==> src/rtl/cory_wrr_arb_pkg.sv <==
// Shared definitions for the weighted round-robin packet arbiter:
// lock FSM encoding and the source-index width helper.
package cory_wrr_arb_pkg;

    typedef enum logic {
        IDLE = 1'b0,
        LOCK = 1'b1
    } state_e;

    // Source index width: ceil(log2(r)), never narrower than one bit.
    function automatic int calc_s(input int r);
        return (r <= 2) ? 1 : $clog2(r);
    endfunction

endpackage

==> src/rtl/cory_rr_pick.sv <==
// Rotating first-one finder: scans req_i starting at ptr_i, wrapping modulo R,
// and returns the first set position as a one-hot grant and as an index.
module cory_rr_pick #(
    parameter int R = 4,
    parameter int S = 2
) (
    input  logic [R-1:0] req_i,
    input  logic [S-1:0] ptr_i,
    output logic [R-1:0] gnt_o,
    output logic [S-1:0] idx_o,
    output logic         any_o
);

    logic [S-1:0] cand;

    always_comb begin
        gnt_o = '0;
        idx_o = '0;
        any_o = 1'b0;
        cand  = '0;
        for (int i = 0; i < R; i++) begin
            cand = S'((int'(ptr_i) + i) % R);
            if (!any_o && req_i[cand]) begin
                any_o       = 1'b1;
                idx_o       = cand;
                gnt_o[cand] = 1'b1;
            end
        end
    end

endmodule

==> src/rtl/cory_wrr_arb.sv <==
// Weighted round-robin arbiter with packet lock and a registered output stage.
// Optional per-port completed-packet counters when CORY_WRR_ARB_STAT_EN is defined.
module cory_wrr_arb
    import cory_wrr_arb_pkg::*;
#(
    parameter int N = 8,
    parameter int R = 4,
    parameter int W = 4,
    localparam int S = calc_s(R)
) (
    input  logic             clk,
    input  logic             reset,
    input  logic [R-1:0]     i_ax_v,
    input  logic [R*N-1:0]   i_ax_d,
    input  logic [R-1:0]     i_ax_l,
    output logic [R-1:0]     o_ax_r,
    output logic             o_z_v,
    output logic [N-1:0]     o_z_d,
    output logic [S-1:0]     o_z_s,
    output logic             o_z_l,
    input  logic             i_z_r,
`ifdef CORY_WRR_ARB_STAT_EN
    input  logic             i_stat_clr,
    output logic [R*16-1:0]  o_pkt_cnt,
`endif
    input  logic [R*W-1:0]   i_wgt
);

    state_e              state_q, state_d;
    logic [S-1:0]        ptr_q, ptr_d;
    logic [S-1:0]        lock_q, lock_d;
    logic [R-1:0][W-1:0] cred_q, cred_d, cred_eff;

    logic                z_v_q;
    logic [N-1:0]        z_d_q;
    logic [S-1:0]        z_s_q;
    logic                z_l_q;

    logic [R-1:0]        has_cred, elig, win_oh, lock_oh;
    logic [S-1:0]        win_idx, sel_idx;
    logic                win_any, reload, load;
    logic                accept, acc_l, done;
    logic [N-1:0]        acc_d;
    logic [W-1:0]        rem;

    // Credits are refilled in the same cycle nobody valid has any left, so
    // the grant below already sees the reloaded values.
    always_comb begin
        has_cred = '0;
        elig     = '0;
        cred_eff = cred_q;
        for (int k = 0; k < R; k++) begin
            has_cred[k] = i_ax_v[k] && (cred_q[k] != '0);
        end
        reload = (state_q == IDLE) && (|i_ax_v) && !(|has_cred);
        for (int k = 0; k < R; k++) begin
            if (reload) begin
                cred_eff[k] = (i_wgt[k*W +: W] == '0) ? W'(1) : i_wgt[k*W +: W];
            end
            elig[k] = i_ax_v[k] && (cred_eff[k] != '0);
        end
    end

    cory_rr_pick #(
        .R (R),
        .S (S)
    ) u_pick (
        .req_i (elig),
        .ptr_i (ptr_q),
        .gnt_o (win_oh),
        .idx_o (win_idx),
        .any_o (win_any)
    );

    assign load    = !z_v_q || i_z_r;
    assign lock_oh = R'(1) << lock_q;
    assign sel_idx = (state_q == LOCK) ? lock_q : win_idx;
    assign accept  = |(i_ax_v & o_ax_r);
    assign acc_l   = i_ax_l[sel_idx];
    assign acc_d   = i_ax_d[sel_idx*N +: N];
    assign done    = accept && acc_l;

    always_ff @(posedge clk) begin
        if (reset) begin
            state_q <= IDLE;
            lock_q  <= '0;
        end else begin
            state_q <= state_d;
            lock_q  <= lock_d;
        end
    end

    always_comb begin
        state_d = state_q;
        lock_d  = lock_q;
        case (state_q)
            IDLE: begin
                if (accept && !acc_l) begin
                    state_d = LOCK;
                    lock_d  = win_idx;
                end
            end
            LOCK: begin
                if (accept && acc_l) begin
                    state_d = IDLE;
                end
            end
            default: state_d = IDLE;
        endcase
    end

    always_comb begin
        o_ax_r = '0;
        if (load) begin
            if (state_q == LOCK) begin
                o_ax_r = lock_oh;
            end else if (win_any) begin
                o_ax_r = win_oh;
            end
        end
    end

    // A port keeps priority while it still holds credit after its packet.
    always_comb begin
        cred_d = cred_eff;
        ptr_d  = ptr_q;
        if ((state_q == IDLE) && accept && (cred_eff[win_idx] != '0)) begin
            cred_d[win_idx] = cred_eff[win_idx] - W'(1);
        end
        rem = (state_q == IDLE) ? cred_d[win_idx] : cred_q[lock_q];
        if (done) begin
            if (rem != '0) begin
                ptr_d = sel_idx;
            end else begin
                ptr_d = (sel_idx == S'(R-1)) ? '0 : sel_idx + S'(1);
            end
        end
    end

    always_ff @(posedge clk) begin
        if (reset) begin
            ptr_q  <= '0;
            cred_q <= '0;
        end else begin
            ptr_q  <= ptr_d;
            cred_q <= cred_d;
        end
    end

    always_ff @(posedge clk) begin
        if (reset) begin
            z_v_q <= 1'b0;
            z_d_q <= '0;
            z_s_q <= '0;
            z_l_q <= 1'b0;
        end else if (load) begin
            z_v_q <= accept;
            if (accept) begin
                z_d_q <= acc_d;
                z_s_q <= sel_idx;
                z_l_q <= acc_l;
            end
        end
    end

    assign o_z_v = z_v_q;
    assign o_z_d = z_d_q;
    assign o_z_s = z_s_q;
    assign o_z_l = z_l_q;

`ifdef CORY_WRR_ARB_STAT_EN
    logic [R-1:0][15:0] cnt_q;

    always_ff @(posedge clk) begin
        if (reset || i_stat_clr) begin
            cnt_q <= '0;
        end else if (done) begin
            cnt_q[sel_idx] <= cnt_q[sel_idx] + 16'd1;
        end
    end

    assign o_pkt_cnt = cnt_q;
`endif

endmodule

==> config.mk <==
export PLATFORM = asap7
export DESIGN_NAME = cory_wrr_arb
export DESIGN_NICKNAME = d
export VERILOG_FILES = /design/src/rtl/cory_wrr_arb_pkg.sv /design/src/rtl/cory_rr_pick.sv /design/src/rtl/cory_wrr_arb.sv
export SDC_FILE = /design/constraint.sdc
export NUM_CORES = 1
export LEC_CHECK = 0
export ABC_AREA = 1
export BUFFER_PORTS_ARGS = -buffer_cell BUFx4_ASAP7_75t_R
export CAP_MARGIN = 20
export CORE_MARGIN = 0.75
export CORE_UTILIZATION = 55
export CORNER = TC
export CTS_CLUSTER_SIZE = 12
export DETAILED_ROUTE_END_ITERATION = 16
export PLACE_DENSITY_LB_ADDON = 0.12
export SLEW_MARGIN = 20
export SYNTH_ARGS = -nofsm -noshare
export SYNTH_HDL_FRONTEND = slang
export SYNTH_SLANG_ARGS = --single-unit
==> constraint.sdc <==
# times in ps, capacitances in fF
create_clock -name clk -period 891 [get_ports clk]
set_input_delay 0 -clock clk [delete_from_list [all_inputs] [get_ports clk]]
set_output_delay 0 -clock clk [all_outputs]
set_load 2 [all_outputs]
Word-level counts from Yosys, hierarchy flattened
Index checks and enable logic that the tools add are counted.
{"block": "word_totals", "elab_cells": 142, "reg_bits": 33, "inputBits": 59, "output_inout_bits": 16}
{"block": "op_classes", "n_mux": 58, "order_cmp": 12, "add_sub_neg": 5, "n_eq_ne": 1, "bitwise_logic": 5, "n_reduce_logical": 48, "shift": 2}
{"cell": "$mux W4", "n": 20}
{"cell": "$reduce_bool A4 Y1", "n": 10}
{"cell": "$shiftx A32 B6 Y8", "n": 1}
{"cell": "$bmux W4 S2", "n": 3}
{"cell": "$logic_and A1 B1 Y1", "n": 22}
{"cell": "$lt A2 B3 Y1 const B", "n": 7}
{"cell": "$bwmux W16", "n": 1}
{"cell": "$logic_not A4 Y1", "n": 4}
{"cell": "$mux W16", "n": 1}
{"cell": "$mux W1", "n": 15}
{"cell": "$mux W2", "n": 7}
{"cell": "$or A4 B4 Y4", "n": 3}
{"cell": "$reduce_or A4 Y1", "n": 3}
{"cell": "$bmux W1 S2", "n": 5}
{"cell": "$ge A2 B1 Y1 const B", "n": 5}
{"cell": "$demux W1 S2", "n": 4}
{"cell": "$demux W4 S2", "n": 1}
{"cell": "$logic_not A1 Y1", "n": 6}
{"cell": "$add A2 B1 Y2 const B", "n": 2}
{"cell": "$add A2 B2 Y2 const B", "n": 2}
{"cell": "$and A4 B4 Y4", "n": 1}
{"cell": "$reduce_and A2 Y1", "n": 2}
{"cell": "$shl A1 B2 Y4 const A", "n": 1}
{"cell": "$sub A4 B1 Y4 const B", "n": 1}
{"cell": "4 further kinds", "n": 4}

Logic depth before layout (Yosys ltp)
{"block": "depth", "ltp_word": 33, "depth_mapped": 32, "mapped_depth_nobuf": 30}

Cells and area by module
A second synthesis with hierarchy kept.
{"block": "unflattened", "hier_cells": 622, "hier_area_um2": 70.188}
{"module": "cory_wrr_arb", "n_inst": 1, "seq_area_each_um2": 9.623, "cells_per_inst": 545, "area_each_um2": 61.426}
{"module": "cory_rr_pick", "n_inst": 1, "seq_area_each_um2": 0.000, "cells_per_inst": 77, "area_each_um2": 8.763}

Least setup slack after synthesis
No wires, ideal clock.
{"block": "synth_path", "kind": "register to register", "start": "register cred_q[5] (netlist bit)", "end": "register ptr_q[0]", "period_less_slack_ps": 698.1, "t_required_ps": 869.4, "path_stages_with_launch": 32, "arrival_time_ps": 676.5, "setup_slack_ps": 192.9, "cell_sequence": "DFFHQNx1 NAND2x2 OAI21x1 NAND2x1 NOR2x2 BUFx12f AOI21x1 NOR2x2 NOR2x2 AOI21x1 NOR2x2 OAI21x1 NAND2x2 NAND2x2 NAND2x2 OAI21x1 BUFx6f NOR2x2 OAI21x1 NAND2x2 NOR2x2 XOR2x2 NAND2x1 NAND2x1 NAND2x1 NOR2x1 NAND2x1 NAND2x1 AOI21x1 AOI21x1 OAI21x1 AOI21x1"}
{"block": "synth_between", "elab_chain_len": 33, "elab_cells_between_ends": 78, "classes_between": "add/sub (2); order compare (2); eq/ne (1); mux (43); bitwise (4); reduce/logical (26)"}
{"element": "from (decl)", "line_no": "cory_wrr_arb.sv:32", "text": "logic [R-1:0][W-1:0] cred_q, cred_d, cred_eff;"}
{"element": "from (signal assigned)", "line_no": "cory_wrr_arb.sv:146", "text": "cred_q <= cred_d;"}
{"element": "branches (longest 33 deep; another with $reduce_bool A4 Y1)"}
{"element": "to (signal assigned)", "line_no": "cory_wrr_arb.sv:145", "text": "ptr_q <= ptr_d;"}
{"element": "to (decl)", "line_no": "cory_wrr_arb.sv:30", "text": "logic [S-1:0] ptr_q, ptr_d;"}
Parallel ways; which one is timed is not known. The select of a mux whose other input is x is not followed.
A chain may end at the register's enable or synchronous reset.

Final worst setup path
{"block": "layout_path", "start": "register cred_q[0] (netlist bit)", "end": "register ptr_q[1]"}
The elaborated chain is that of the path after synthesis.

==> impl_metrics.toml <==
[placement]
replace_congestion = 0.637
pre_cts_worst_setup_slack_ps = 64.8
place_hpwl_mm = 1.27
buffer_ports.inserted = 74
numPlacedInstances = 764

[global_routing]
number_of_global_route_vias_before_repair = 5095
groute.layer.m2.usage_pct = 27.9
global_route.usage.m3_pct = 24.8
grt.busiest_layer = "M2"
grt_start_max_net_pins = 29
grt_usage_pct = 11.8
global_route_wire_length_before_repair_mm = 2.45
globalRoute.totalOverflow = 0
grt_util_m4_pct = 2.06

[critical_path]
worst_path_most_repeated_cell = "NAND2x1"
setup.worst_path.start_class = "flop"
critical_path.max_stage_delay_ps = 70
worst_ep_arrival_time_ps = 875
timing.critical_path.fanout_max = 28
crit_path_top_delay_cell = "DFFHQNx1"
critical_path_required_ps = 933
critPathKind = "flop to flop"
endpoint_kind = "flop"

[clock_network]
post_cts_resized = 0
tritoncts = "done"
clock_tree.htree_level_count = 2
post-cts-setup-buffer-count = 0
clock_buffer_depth = 2
insertion_delay_ps = 56
cts_buffers = 5
postCtsHoldBufs = 3
clock_input_transition_at_the_sequential_cells_of_the_worst_setup_and_hold_paths_ps = 23
clock-root-buffer = "BUFx4"
cts.sink_count = 33

[layout]
fin_util_pct = 62.4
multiInputGateArea_um2 = 51.4
finish.net_count = 751
mostFrequentLayoutCells = "100 x NOR2x1, 85 x INVx1, 83 x NAND2x1"
layout-drive-gt1-share_pct = 28.1
nFillCells = 724
stdcell_count = 775
antenna_cells_inserted = 0
final_common_cell = "NOR2x1"
syn2layout_area_growth_pct = 12.6
layout.area.seq_um2 = 9.62

[flow_run]
max-cap-violations = 0

[yosys]
dominant_synthesized_flop_cell = "DFFHQNx1"
synth_seq_cells = 33
synth.yosys.seq_area_share_pct = 14.1
synth_top_cells_by_area = "DFFHQNx1 14%, NOR2x1 13%, AOI21x1 12%, NAND2x1 11%, NOR3x1 8.0%"
post_synth_num_cell_types = 31
synthesis.instances = 627
syn_avg_cell_area_um2 = 0.109
synth.cell_area_um2 = 68.2
synthDominantCellAreaShare_pct = 14.1
async_flop_share_pct = 0
yosys.area.top_type = "DFFHQNx1"
yosys_warnings = 1
synth_net_count = 686

[floorplanning]
initial_core_util_pct = 55.4
die_area_um2 = 160
ios = 75
rows = 41
chipHeight_um = 12.6
chipWidth_um = 12.6
core-area_um2 = 123

[timing]
max_freq_mhz = 1200
setup_tns_ps = 0
worst-slew-pin-transition_ps = 176
rsz_0062_raised_after_global_routing = "false"
final_period_minus_worst_setup_slack_ps = 832
timing.final.max_slew_violations = 0
final-hold-violation-count = 0
final.setup_skew_ps = 3.78
slew_headroom_pct = 45.1
finalSetupViolCount = 0
min_period_over_period_pct = 93.4
layout_setup_ws_ps = 58.6

[routing]
detail_route.vias_per_cell = 6.90
postRouteWirelength_mm = 1.51
routed-via-count = 5348
antenna_left = 0
detailedRoute.firstPassIterationCount = 4
drt-initial-drc-count = 53
detail_route.wl_per_cell_um = 1.95
number_of_design_rule_violations_left_after_detail_routing = 0

[hold_path]
hold_removal_path_class = "input port to flop"

[outcome]
outcome = "completed"
registers in the layout, indices dropped and copies added (netlist names):
| signal | cells |
|---|---|
| cred_q | 16 |
| o_z_v | 1 |
| o_z_d | 8 |
| ptr_q | 2 |
| lock_q | 2 |
| o_z_s | 2 |
| state_q | 1 |
| o_z_l | 1 |
cell families after synthesis:
group	after synthesis	synth area share, %
AO/OA/AOI/OAI	190	30.7
buffers and inverters	115	10.5
flip-flops	33	14.1
AND/OR/NAND/NOR	285	43.7
XOR/XNOR	4	0.962
worst max-delay path: cells and delay by family, from the launching register on:
kind | cells | cell delay (ps)
simple gates | 18 | 421
compound gates | 10 | 224
flops | 1 | 70
buf+inv | 1 | 45
xor+xnor | 1 | 45
per-layer routing:
| layer | wire length [µm] | part of all wire (%) |
|---|---|---|
| M6 | 0 | 0 |
| M3 | 762 | 50 |
| M4 | 109 | 7.2 |
| M5 | 34 | 2.3 |
| M7 | 0 | 0 |
| M2 | 604 | 40 |
stage by stage:
stage                     area (µm²)  hold WS, ps
after floorplan                 68.2         30.0
after global placement          75.8         35.3
final                           76.8         10.9
after detailed placement        75.8         35.3
after global routing            76.8         10.5
after CTS                       76.8         8.38
path summary, 6_finish.rpt:
path	start	to	slack, ps	cells past startpoint
max	cred_q[0]	ptr_q[1]	59	30
min	i_z_r	o_z_v	11	4
max reg2reg	cred_q[0]	ptr_q[1]	59	30
min reg2reg	o_z_d[1]	o_z_d[1]	68	2
area by class of cell:
| cell class | count | share of cell area (%) |
|---|---|---|
| inverters | 88 | 5.18 |
| flip-flops and latches | 33 | 12.5 |
| clock inverters | 1 | 0.0949 |
| clock buffers | 7 | 0.911 |
| repair buffers | 85 | 11.3 |
| well taps | 82 | 3.11 |
| multi-input cells | 479 | 66.9 |
Yosys cell counts, types with 2 or more instances:
cell type,n
NOR2x1,100
INVx1,85
NAND2x1,83
AOI21x1,70
OA21x2,48
OAI21x1,41
NOR3x1,34
DFFHQNx1,33
AO21x1,22
AND2x2,18
NAND2x2,15
AND3x1,13
BUFx2,12
BUFx6f,8
NAND3x1,8
NOR2x2,8
BUFx12f,3
BUFx3,3
OA211x2,3
OAI22x1,3
XOR2x2,3
AND4x1,2
AOI22x1,2
INVx2,2
OR2x2,2
Power is left out: the tool's default activity adds up to more than one toggle a clock period on the data nets, which glitch-free logic cannot reach.
